--- src/rtl/fetch_sequencer.sv ---
// Instruction-fetch sequencer: drives the PC register, issues one imem request at a time,
// buffers the returned instruction for decode and applies branch/jump redirects.
module fetch_sequencer #(
   parameter int                    ADDR_WIDTH   = 32,
   parameter logic [ADDR_WIDTH-1:0] RESET_VECTOR = '0
) (
   input  logic                  clk,
   input  logic                  rst,
   input  logic [ADDR_WIDTH-1:0] pc_cur,
   output logic                  pc_enable,
   output logic [ADDR_WIDTH-1:0] pc_next,
   output logic                  imem_req_valid,
   input  logic                  imem_req_ready,
   output logic [ADDR_WIDTH-1:0] imem_addr,
   input  logic                  imem_rsp_valid,
   input  logic [31:0]           imem_rsp_data,
   output logic                  if_valid,
   output logic [31:0]           if_instr,
   output logic [ADDR_WIDTH-1:0] if_pc,
   input  logic                  id_ready,
   input  logic                  redirect_valid,
   input  logic [ADDR_WIDTH-1:0] redirect_target
);

   typedef enum logic [2:0] {BOOT, REQ, WAIT, VALID, FLUSH} state_t;

   state_t                state, state_next;
   logic [ADDR_WIDTH-1:0] req_addr;
   logic [ADDR_WIDTH-1:0] target;
   logic [ADDR_WIDTH-1:0] pc_incr;
   logic                  capture;

   assign target    = redirect_target & ~ADDR_WIDTH'(3);
   assign pc_incr   = pc_cur + ADDR_WIDTH'(4);
   assign imem_addr = pc_cur;

   // NOTE: every output of this block gets a default first, so no path can infer a latch.
   always_comb begin
      state_next     = state;
      pc_enable      = 1'b0;
      pc_next        = pc_incr;
      imem_req_valid = 1'b0;
      capture        = 1'b0;
      case (state)
         BOOT: begin
            pc_enable  = 1'b1;
            pc_next    = RESET_VECTOR;
            state_next = REQ;
         end
         REQ: begin
            imem_req_valid = !redirect_valid;
            if (redirect_valid) begin
               pc_enable = 1'b1;
               pc_next   = target;
            end else if (imem_req_ready) begin
               state_next = WAIT;
            end
         end
         WAIT: begin
            // A response colliding with a redirect is already stale: drop it and refetch.
            if (redirect_valid) begin
               pc_enable  = 1'b1;
               pc_next    = target;
               state_next = imem_rsp_valid ? REQ : FLUSH;
            end else if (imem_rsp_valid) begin
               capture    = 1'b1;
               state_next = VALID;
            end
         end
         VALID: begin
            if (redirect_valid) begin
               pc_enable  = 1'b1;
               pc_next    = target;
               state_next = REQ;
            end else if (id_ready) begin
               pc_enable  = 1'b1;
               state_next = REQ;
            end
         end
         FLUSH: begin
            if (redirect_valid) begin
               pc_enable = 1'b1;
               pc_next   = target;
            end
            if (imem_rsp_valid) state_next = REQ;
         end
         default: state_next = BOOT;
      endcase
      // Keep the PC and memory quiet for the whole time reset is held.
      if (rst) begin
         pc_enable      = 1'b0;
         imem_req_valid = 1'b0;
      end
   end

   // NOTE: sequential state uses non-blocking assignments so all registers update together.
   always_ff @(posedge clk) begin
      if (rst) begin
         state    <= BOOT;
         req_addr <= '0;
         if_valid <= 1'b0;
         if_instr <= '0;
         if_pc    <= '0;
      end else begin
         state    <= state_next;
         if_valid <= (state_next == VALID);
         if (imem_req_valid && imem_req_ready) req_addr <= pc_cur;
         if (capture) begin
            if_instr <= imem_rsp_data;
            if_pc    <= req_addr;
         end
      end
   end

endmodule

--- config.mk ---
export PLATFORM = asap7
export DESIGN_NAME = fetch_sequencer
export DESIGN_NICKNAME = d
export VERILOG_FILES = /design/src/rtl/fetch_sequencer.sv
export SDC_FILE = /design/constraint.sdc
export NUM_CORES = 1
export LEC_CHECK = 0
export BUFFER_PORTS_ARGS = -buffer_cell BUFx2_ASAP7_75t_R
export CORE_ASPECT_RATIO = 0.8
export CORE_MARGIN = 1.2
export CORE_UTILIZATION = 55
export CORNER = BC
export DETAILED_ROUTE_END_ITERATION = 8
export PLACE_DENSITY_LB_ADDON = 0.15
export SLEW_MARGIN = 5
export SYNTH_ARGS = -nofsm -noshare
export SYNTH_HDL_FRONTEND = slang
export SYNTH_SLANG_ARGS = --single-unit
--- constraint.sdc ---
# times in ps, capacitances in fF
create_clock -name clk -period 680 [get_ports clk]
set_input_delay 170 -clock clk [delete_from_list [all_inputs] [get_ports clk]]
set_output_delay 170 -clock clk [all_outputs]
set_load 0.5 [all_outputs]
; Word level (Yosys, flattened, before mapping)
; Index checks and enable logic that the tools add are counted.
[op_classes]
add_sub_neg = 1
n_mul = 0
n_div = 0
n_lt_le_gt_ge = 0
eq_ne = 5
n_shift = 0
muxes = 21
n_bitwise = 0
n_reduce_logical = 5
[ops]
columns = op, count
row1 = $pmux W32 S2, 1
row2 = $add A32 B3 Y32 const B, 1
row3 = $mux W32, 1
row4 = $mux W3, 8
row5 = $pmux W3 S5, 1
row6 = $eq A3 B2 Y1 const B, 3
row7 = $mux W1, 9
row8 = $reduce_or A4 Y1, 1
row9 = $eq A3 B1 Y1 const B, 1
row10 = $eq A3 B3 Y1 const B, 1
row11 = $logic_not A3 Y1, 1
row12 = $pmux W1 S3, 1
row13 = $reduce_or A3 Y1, 1
row14 = $logic_and A1 B1 Y1, 1
row15 = $logic_not A1 Y1, 1
[totals]
register_bits = 100
latch_bits = 0
ramBits = 0
rom_bits = 0
input_bits = 102
out_inout_bits = 131
wordCells = 37
mem_count = 0

; Depth between registers and ports, before layout
; Gate-level depths: netlist of the first run.
[depth]
ltp_word = 4
mapped_depth = 6
depth_no_buf = 4

; Worst setup path before layout of the first run
; Ideal clock, no wire load.
[synth_timing]
path_type = input to output
from = input pc_cur[5]
to = output pc_next[17]
t_arrival_ps = 300.2
slack_ps = 209.8
stages = 5
path_buffers = 1
path_cell_list = AND4x2 AND4x2 BUFx6f AND5x2 AO221x2
[synth_between]
elab_chain_len = 3
[synth_rtl]
columns = element, line_no
row1 = from (decl), 9  ; input logic [ADDR_WIDTH-1:0] pc_cur,
row2 = $add A32 B3 Y32 *, 34  ; assign pc_incr = pc_cur + ADDR_WIDTH'(4);
row3 = $mux W32, n/a
row4 = $pmux W32 S2 *, 44  ; case (state)
row5 = to (decl), 11  ; output logic [ADDR_WIDTH-1:0] pc_next,
; Every way passes the cells marked *; elsewhere a longest branch is shown, timed or not.

; Worst setup path in the final report of the first run
[layout_timing]
from = input redirect_valid
to = output pc_next[6]
[layout_between]
elab_chain_len = 2
[layout_rtl]
columns = element, line_no
row1 = from (decl), 21  ; input logic redirect_valid,
row2 = $mux W32, n/a
row3 = $pmux W32 S2, 44
; No other way between the ends.

==> results of run 1 <==
[power by group through the flow]
stage / logic [µW] / clock network [µW] / registers [µW]
after floorplan: 50.2 / 0 / 238
after global placement: 79.4 / 0 / 239
after detailed placement: 80.1 / 0 / 239
after CTS: 80.3 / 156 / 230
after global routing: 83.9 / 162 / 230
final: 80.5 / 156 / 230
[how the worst max path moves through the flow]
stage              startpoint     endpoint  slack [ps]  cells past startpoint
6_report       redirect_valid   pc_next[6]         134                      6
5_1_grt        redirect_valid   pc_next[6]         128                      6
4_1_cts        redirect_valid   pc_next[6]         141                      6
3_5_place_dp   redirect_valid   pc_next[6]         141                      6
3_3_place_gp   redirect_valid   pc_next[6]         144                      6
2_1_floorplan       pc_cur[5]  pc_next[17]         210                      5
[kinds of logic (layout without fill, tap and decap cells)]
| group | after synthesis | in the layout |
|---|---|---|
| simple gates | 230 | 230 |
| flops | 100 | 100 |
| buf+inv | 163 | 330 |
| xor+xnor | 14 | 14 |
| compound gates | 165 | 165 |
[per-stage QoR]
stage               util (%)  setup slack [ps]  power [µW]
floorplan                  -             209.8       288.4
global placement       66.50             143.6       318.1
detailed placement     66.50             141.1       318.8
CTS                    68.35             141.2       466.1
global route           68.35             128.3       476.0
finish                 68.35             134.3       465.6
[layout make-up]
class,count,area [µm²]
Fill cell,812,45.17
Inverter,80,3.499
Clock buffer,12,1.706
Timing Repair Buffer,234,17.18
Clock inverter,4,0.9331
Multi-Input combinational cell,409,42.81
Tap cell,78,2.274
Sequential cell,100,29.16
[worst reg2reg max path, delay by kind of cell (launching register included)]
| family | cells | stage delay, ps |
|---|---|---|
| AND/OR/NAND/NOR | 2 | 154 |
| buffers and inverters | 1 | 29 |
| flip-flops | 1 | 54 |
| AO/OA/AOI/OAI | 1 | 41 |
[routing by layer]
metal	routed length [µm]	global-route usage [%]	vias up
M7	0	0	-
M1	-	-	2605
M3	898	21.07	558
M4	241	4.112	150
M5	135	4.355	0
M6	0	0	0
M2	736	25.50	3432
[cell usage after synthesis]
library cell / n / area share (%)
OR3x1: 1 / 0.11
AND5x2: 3 / 1.1
OR5x1: 1 / 0.14
AO31x2: 1 / 0.29
OA31x2: 6 / 1.6
BUFx3: 8 / 0.86
INVx1: 80 / 4.3
AO221x1: 8 / 1.4
OA21x2: 19 / 2.4
AO21x1: 40 / 4.3
XNOR2x2: 7 / 1.4
DFFHQNx1: 100 / 36
AO32x1: 7 / 1.0
BUFx6f: 1 / 0.18
AO221x2: 1 / 0.20
AND4x2: 2 / 0.29
BUFx2: 74 / 6.6
NAND2x1: 57 / 6.1
AND3x1: 50 / 5.4
XOR2x2: 7 / 1.4
AOI21x1: 5 / 0.71
AND2x2: 14 / 1.5
AND4x1: 25 / 3.1
NAND3x1: 5 / 0.98
OA211x2: 78 / 11
OR2x2: 33 / 3.5
NOR2x1: 32 / 3.4
AND5x1: 7 / 1.0
[registers in the layout, indices dropped and copies added, names as in the netlist]
signal,cells
if_instr,32
if_pc,32
if_valid,1
req_addr,32
state,3
==> run summary, run 1 <==
status = finished clean
IO Port Bufs = 230
global-route wire length before repair = 3164 µm
Clock Power Share = 33.4%
Pint = 340.4 µW
Top Ports = 233
Yosys Warn Count = 1
skew final = 3.832 ps
setup TNS = 0 ps
n_diodes = 0
most frequent cells in the layout = 230 x BUFx2, 100 x DFFHQNx1, 80 x INVx1
Hold Path Origin = if_pc[30]
Max Clk Rate = 1.832 GHz
largest net degree at the start of global routing = 97
via/cell ratio = 7.356
mapped cell area = 81.71 µm²
Post-DRT Antenna Nets = 0
Flop pwr share = 49.3%
drt initial violations = 181
final slew viol count = 0
Compound-Gate Fraction of Synth Area = 23.02%
Hold Violations, Final = 0
crit-path max FO = 27
fin nets = 936
TritonCTS Sinks = 100
post-synth net total = 774
worst r2r src = state[0]
Reg2Reg Depth = 4
Root Driver = BUFx4
hold_buf cts = 0
Switching Fraction = 26.88%
Critical Path AT = 376 ps
fin crit period = 545.7 ps
Placement Cell Area = 94.92 µm²
Hold Crit Endpoint = if_pc[30]
die height = 13.30 µm
number of global-route vias before repair = 6506
setup slack, reg-to-reg = 401 ps
kind of critical path = in -> out
WL/cell = 2.194 µm
CTS resizes = 0
Cells after DPL = 901
Max clock buf depth = 2
Max-Cap Viols = 0
CP bufs+invs = 3
cell row count = 39
post-synthesis sequential area ratio = 35.69%
Core ar. = 142.7 µm²
CTS tree = done
Clock Latency Late Sink = 51 ps
Slowest-stage cell, CP = NAND2x1
combinational share of power = 17.3%
Cell Chain, Critical Path = BUFx2 -> NAND2x1 -> BUFx3 -> NAND2x1 -> OA211x2 -> BUFx2
area added between synthesis and finish = 19.40%
Die W = 16.03 µm
Syn Area/Cell = 0.1216 µm²
RSZ-0062 raised after global routing = no
Adder-Cell Fraction of Synth Area = 0%
setup violators final = 0
Worst-path clk slew = 22 ps
Placer Congestion = 0.5879
total grt overflow = 0
DRC Markers = 0
post-CTS setup buffer count = 0
final cell count without fillers = 917
Worst IR Drop VDD = 0.001854 V
share of layout cells above drive strength 1 = 50.18%
Tcrit/Tclk final = 80.25%
hold path cells = 2
Slew HR = 39.65%
Tightest Hold Check Type = reg -> reg
Post-Synthesis Cells = 672
leakage = 0.06530 µW
Crit path max-delay family = simple AND/OR/NAND/NOR gates
Sw Pwr = 125.2 µW
final hold slack = 51.73 ps
Synth Register Bits = 100
CP required = 510 ps
DRT Pass-1 Iters = 4
Simple-Gate Fraction of Synth Area = 26.62%
Critical Path End Type = primary output
largest family of logic cells by synthesized area = simple AND/OR/NAND/NOR gates
initial core utilization = 57.25%
CP Launch Type = input port
actual slew at the worst max-slew pin = 193.1 ps
PwrDens = 4773 nW/µm²
gr usage total = 11.22%
Synth cell types = 28
RR Endpoint = req_addr[9]
die area = 213.2 µm²
Slowest Stage Delay on Critical Path = 84 ps
H-tree levels = 3
final wirelength = 2012 µm
routed via count = 6745
total CTS buffers = 9
commonest non-fill, non-tap cell in the layout = BUFx2
post-DP HPWL = 1505 µm
final instance area = 97.55 µm²
post-synthesis xor/xnor area fraction = 2.748%
No activity file was read; power rests on OpenSTA's default activity.
==> run 2, diff against run 1 <==
--- a/config.mk
+++ b/config.mk
@@ -8,7 +8,7 @@
 export BUFFER_PORTS_ARGS = -buffer_cell BUFx2_ASAP7_75t_R
 export CORE_ASPECT_RATIO = 0.8
 export CORE_MARGIN = 1.2
-export CORE_UTILIZATION = 55
+export CORE_UTILIZATION = 47
 export CORNER = BC
 export DETAILED_ROUTE_END_ITERATION = 8
 export PLACE_DENSITY_LB_ADDON = 0.15
==> constraint.sdc (replaced) <==
# times in ps, capacitances in fF
create_clock -name clk -period 445 [get_ports clk]
set_input_delay 111.25 -clock clk [delete_from_list [all_inputs] [get_ports clk]]
set_output_delay 111.25 -clock clk [all_outputs]
set_load 0.5 [all_outputs]
==> run 2 against run 1 <==
- sequential share of layout area decreased by 0.16 points
- flip-flop and latch count unchanged
- register-to-register slack got worse by 220 ps
- clock skew decreased by 0.079 ps
- wire length increased by 4.1%
==> run summary, run 2 (same netlist as run 1, synthesis figures left out) <==
TritonCTS Sinks = 100 (unchanged)
Layout fillers = 976 (+20%)
Root Driver = BUFx4
Hold Violations, Final = 0 (unchanged)
routed wl M3 = 900 µm (+0.22%)
total grt overflow = 0 (unchanged)
Max-Cap Viols = 0 (unchanged)
Placer Congestion = 0.5898 (+0.32%)
fin crit period = 399.0 ps
Die W = 17.14 µm (+7.0%)
wire length on M4 = 238 µm (-1.2%)
routed via count = 6821 (+1.1%)
most frequent cells in the layout = 230 x BUFx2, 100 x DFFHQNx1, 80 x INVx1
setup violators final = 0 (unchanged)
setup slack, reg-to-reg = 179 ps (-222 ps)
post-CTS setup buffer count = 0 (unchanged)
largest net degree at the start of global routing = 69 (-29%)
CP Launch Type = input port
WL M2 = 811 µm (+10%)
Critical Path End Type = primary output
Core ar. = 170.5 µm² (+19%)
status = finished clean
Clock Latency Late Sink = 52 ps (+2 ps)
end point of the critical path = pc_next[15]
Pint = 481.3 µW (+41%)
Post-DRT Antenna Nets = 0 (unchanged)
Placement Cell Area = 95.44 µm² (+0.55%)
Max Clk Rate = 2.506 GHz
Slew HR = 52.11% (+12 points)
Worst IR Drop VDD = 0.002557 V (+38%)
commonest non-fill, non-tap cell in the layout = BUFx2
area added between synthesis and finish = 20.02%
post-DP HPWL = 1577 µm (+4.8%)
via/cell ratio = 7.342 (-0.18%)
die area = 243.3 µm² (+14%)
worst r2r src = state[0]
final instance area = 98.07 µm² (+0.52%)
IO Port Bufs = 230 (unchanged)
WL/cell = 2.255 µm (+2.8%)
Tcrit/Tclk final = 89.67%
RR Endpoint = req_addr[1]
leakage = 0.06530 µW (about the same)
kind of critical path = in -> out
drt initial violations = 145 (-20%)
final wirelength = 2095 µm (+4.1%)
combinational share of power = 17.9% (+0.6 points)
Switching Fraction = 30.29% (+3.4 points)
RSZ-0062 raised after global routing = no
n_diodes = 0 (unchanged)
die height = 14.19 µm (+6.7%)
Flop pwr share = 50.8% (+1.5 points)
total CTS buffers = 9 (unchanged)
Critical Path AT = 288 ps (-88 ps)
skew final = 3.753 ps (-0.07861 ps)
H-tree levels = 3 (unchanged)
CTS tree = done
share of layout cells above drive strength 1 = 50.42% (+0.24 points)
actual slew at the worst max-slew pin = 153.2 ps (-39.88 ps)
Hold Path Origin = state[0]
DRT Pass-1 Iters = 4 (unchanged)
Top Ports = 233 (unchanged)
PwrDens = 7042 nW/µm² (+48%)
CP required = 334 ps (-176 ps)
setup TNS = 0 ps (unchanged)
crit-path max FO = 15 (-44%)
global-route wire length before repair = 3160 µm (-0.13%)
Clock Power Share = 31.2% (-2.2 points)
fin nets = 940 (+0.43%)
Tightest Hold Check Type = reg -> reg
Max clock buf depth = 2 (unchanged)
Worst-path clk slew = 26 ps (+4 ps)
gr usage total = 10.01% (-1.2 points)
DRC Markers = 0 (unchanged)
cell row count = 43 (+10%)
Reg2Reg Depth = 5 (+1)
Sw Pwr = 209.2 µW (+67%)
CTS resizes = 0 (unchanged)
Top Registers = if_instr: 32 flops, if_pc: 32 flops, req_addr: 32 flops
crit path from = pc_cur[2]
number of global-route vias before repair = 6308 (-3.0%)
final slew viol count = 0 (unchanged)
initial core utilization = 47.91% (-9.3 points)
hold_buf cts = 0 (unchanged)
==> run 2: power by group through the flow <==
| stage | registers (µW) | clock network (µW) | logic (µW) |
|---|---|---|---|
| floorplan | 364 | 0 | 76.7 |
| finish | 351 | 216 | 124 |
| detailed placement | 365 | 0 | 124 |
| global route | 352 | 229 | 129 |
| CTS | 351 | 219 | 124 |
| global placement | 365 | 0 | 123 |
==> run 2: worst min-delay path by stage <==
stage,to,slack (ps),depth (start not counted)
CTS,state[2],50,1
finish,state[2],51,1
global placement,if_instr[24],51,2
global route,state[2],52,1
detailed placement,if_instr[4],51,2
floorplan,state[2],48,1
==> run 2: final cells by class <==
| cell class | count | area, µm² | area share (%) |
|---|---|---|---|
| Timing Repair Buffer | 238 | 17.47 | 17.81 |
| Clock buffer | 9 | 0.9185 | 0.9367 |
| Sequential cell | 100 | 29.16 | 29.74 |
| Clock inverter | 7 | 1.706 | 1.740 |
| Inverter | 80 | 3.499 | 3.568 |
| Tap cell | 86 | 2.508 | 2.557 |
| Multi-Input combinational cell | 409 | 42.81 | 43.65 |
==> run 2: metal layers <==
metal / part of all wire [%] / vias to the layer above / GRT usage (%)
M3: 43 / 523 / 17.76
M5: 7.0 / 2 / 3.917
M7: 0 / - / 0
M4: 11 / 150 / 3.852
M2: 39 / 3533 / 23.62
M1: - / 2613 / -
M6: 0 / 0 / 0
==> run 2: stage by stage <==
step	hold slack (ps)	setup WS (ps)	power [µW]	utilization (%)	cells
after floorplan	48.28	92.32	440.6	-	672
after global placement	51.12	47.78	487.4	55.97	913
after detailed placement	51.02	47.53	488.4	55.97	913
after CTS	49.90	47.36	694.4	57.51	929
after global routing	51.54	40.76	710.1	57.51	929
final	51.01	45.97	690.6	57.51	929
==> run 2: critical path, stage by stage <==
cell and delay (ps):
BUFx2 18, AND4x2 38, AND4x2 53, XOR2x2 35
OA21x2 15, BUFx2 13
==> run 3, diff against run 2 <==
--- a/config.mk
+++ b/config.mk
@@ -8,7 +8,7 @@
 export BUFFER_PORTS_ARGS = -buffer_cell BUFx2_ASAP7_75t_R
 export CORE_ASPECT_RATIO = 0.8
 export CORE_MARGIN = 1.2
-export CORE_UTILIZATION = 47
+export CORE_UTILIZATION = 55
 export CORNER = BC
 export DETAILED_ROUTE_END_ITERATION = 8
 export PLACE_DENSITY_LB_ADDON = 0.15
==> constraint.sdc (replaced) <==
# times in ps, capacitances in fF
create_clock -name clk -period 500 [get_ports clk]
set_input_delay 125 -clock clk [delete_from_list [all_inputs] [get_ports clk]]
set_output_delay 125 -clock clk [all_outputs]
set_load 0.5 [all_outputs]
==> run 3 against run 2 <==
- hold slack improved by 0.68 ps
- utilization is 11 points higher
- largest cell class unchanged
- largest power group unchanged
- sequential share of layout area up 0.21 points
==> run summary, run 3 (same netlist as run 1, synthesis figures left out) <==
status = finished clean
RR Endpoint = if_pc[6]
skew final = 4.463 ps (+0.7102 ps)
via/cell ratio = 7.458 (+1.6%)
Hold Violations, Final = 0 (unchanged)
PwrDens = 6430 nW/µm² (-8.7%)
Tightest Hold Check Type = reg -> reg
CP required = 375 ps (+41 ps)
drt initial violations = 158 (+9.0%)
die area = 213.2 µm² (-12%)
Tcrit/Tclk final = 88.93%
kind of critical path = in -> out
Critical Path AT = 320 ps (+32 ps)
setup TNS = 0 ps (unchanged)
worst r2r src = state[1]
WL/cell = 2.196 µm (-2.6%)
crit-path max FO = 16 (+1)
Multi-input gate area = 42.81 µm² (unchanged)
Max clock buf depth = 2 (unchanged)
Slew HR = 48.95% (-3.2 points)
Post-DRT Antenna Nets = 0 (unchanged)
Top Registers = if_instr: 32 flops, if_pc: 32 flops, req_addr: 32 flops
hold path cells = 1 (unchanged)
area added between synthesis and finish = 19.17%
Top Ports = 233 (unchanged)
n_diodes = 0 (unchanged)
Worst IR Drop VDD = 0.003001 V (+17%)
Reg area = 29.16 µm² (unchanged)
Placer Congestion = 0.5807 (-1.5%)
final instance area = 97.37 µm² (-0.71%)
die height = 13.30 µm (-6.3%)
Placement Cell Area = 95.00 µm² (-0.46%)
global-route wire length before repair = 3125 µm (-1.1%)
DRC Markers = 0 (unchanged)
setup violators final = 0 (unchanged)
CP Launch Type = input port
number of global-route vias before repair = 6450 (+2.3%)
fin crit period = 444.7 ps
fin nets = 937 (-0.32%)
Die W = 16.03 µm (-6.5%)
H-tree levels = 3 (unchanged)
DRT Pass-1 Iters = 4 (unchanged)
total CTS buffers = 9 (unchanged)
IO Port Bufs = 230 (unchanged)
Hold Crit Endpoint = state[2]
setup slack, reg-to-reg = 226 ps (+48 ps)
Worst-path clk slew = 23 ps (-3 ps)
hold_buf cts = 0 (unchanged)
post-DP HPWL = 1535 µm (-2.6%)
cell row count = 39 (-9.3%)
Hold Path Origin = state[0]
Layout fillers = 840 (-14%)
Critical Path End Type = primary output
actual slew at the worst max-slew pin = 163.4 ps (+10.13 ps)
largest net degree at the start of global routing = 65 (-5.8%)
Reg2Reg Depth = 4 (-1)
routed via count = 6846 (+0.37%)
CTS tree = done
RSZ-0062 raised after global routing = no
leakage = 0.06532 µW (about the same)
Core ar. = 142.7 µm² (-16%)
gr usage total = 11.12% (+1.1 points)
TritonCTS Sinks = 100 (unchanged)
share of layout cells above drive strength 1 = 50.24% (-0.18 points)
Max Clk Rate = 2.249 GHz
Root Driver = BUFx4
CTS resizes = 0 (unchanged)
final wirelength = 2016 µm (-3.8%)
initial core utilization = 57.25% (+9.3 points)
Max-Cap Viols = 0 (unchanged)
Clock Latency Late Sink = 50 ps (-2 ps)
post-CTS setup buffer count = 0 (unchanged)
most frequent cells in the layout = 231 x BUFx2, 100 x DFFHQNx1, 80 x INVx1
final slew viol count = 0 (unchanged)
total grt overflow = 0 (unchanged)
commonest non-fill, non-tap cell in the layout = BUFx2
==> run 3: cell types whose count changed in the layout (fill, tap and decap cells not counted), sizes merged <==
| cell | change |
|---|---|
| CKINVDC | -3 |
| BUF | +1 |
| INV | -1 |
==> run 3: area by class of cell <==
type / count / area share, %
multi-input combinational: 409 / 43.97
sequential: 100 / 29.95
timing repair buffer: 235 / 17.73
inverter: 80 / 3.594
tap: 78 / 2.336
clock buffer: 13 / 1.827
clock inverter: 3 / 0.5990
==> run 3: report_power, final <==
group | switching (µW) | internal, µW | leakage, µW
Clock | 107 | 96.9 | 0.00182
Combinational | 51.7 | 57.8 | 0.0470
Sequential | 4.47 | 308 | 0.0165
Total | 164 | 462 | 0.0653
==> run 3: metrics by stage <==
step                      total power, µW  setup WS (ps)  util (%)  hold WS (ps)  std cells
final                               626.1          55.34     68.22         51.69        918
after global routing                640.8          51.13     68.22         53.41        918
after CTS                           627.1          58.28     68.22         51.66        918
after detailed placement            433.6          58.60     66.56         51.12        902
after global placement              432.5          59.69     66.56         50.86        902
after floorplan                     392.1          119.8         -         48.28        672
==> run 3: critical path, stage by stage <==
cell,delay (ps)
BUFx2,19
AND4x2,49
AND4x2,58
AO221x1,28
OA211x2,20
BUFx2,14
==> run 3: how the worst max path moves through the flow <==
stage / from / endpoint / slack, ps / cells after the start
2_1_floorplan: pc_cur[5] / pc_next[17] / 120 / 5
3_3_place_gp: pc_cur[2] / pc_next[17] / 60 / 6
3_5_place_dp: pc_cur[2] / pc_next[17] / 59 / 6
4_1_cts: pc_cur[2] / pc_next[17] / 58 / 6
5_1_grt: pc_cur[2] / pc_next[27] / 51 / 6
6_report: pc_cur[2] / pc_next[27] / 55 / 6
==> run 3: layer usage <==
layer,track usage [%],vias up,wire [µm]
M4,4.982,168,262
M2,24.32,3462,716
M3,20.93,609,901
M1,-,2607,-
M7,0,-,0
M6,0,0,0
M5,4.413,0,136
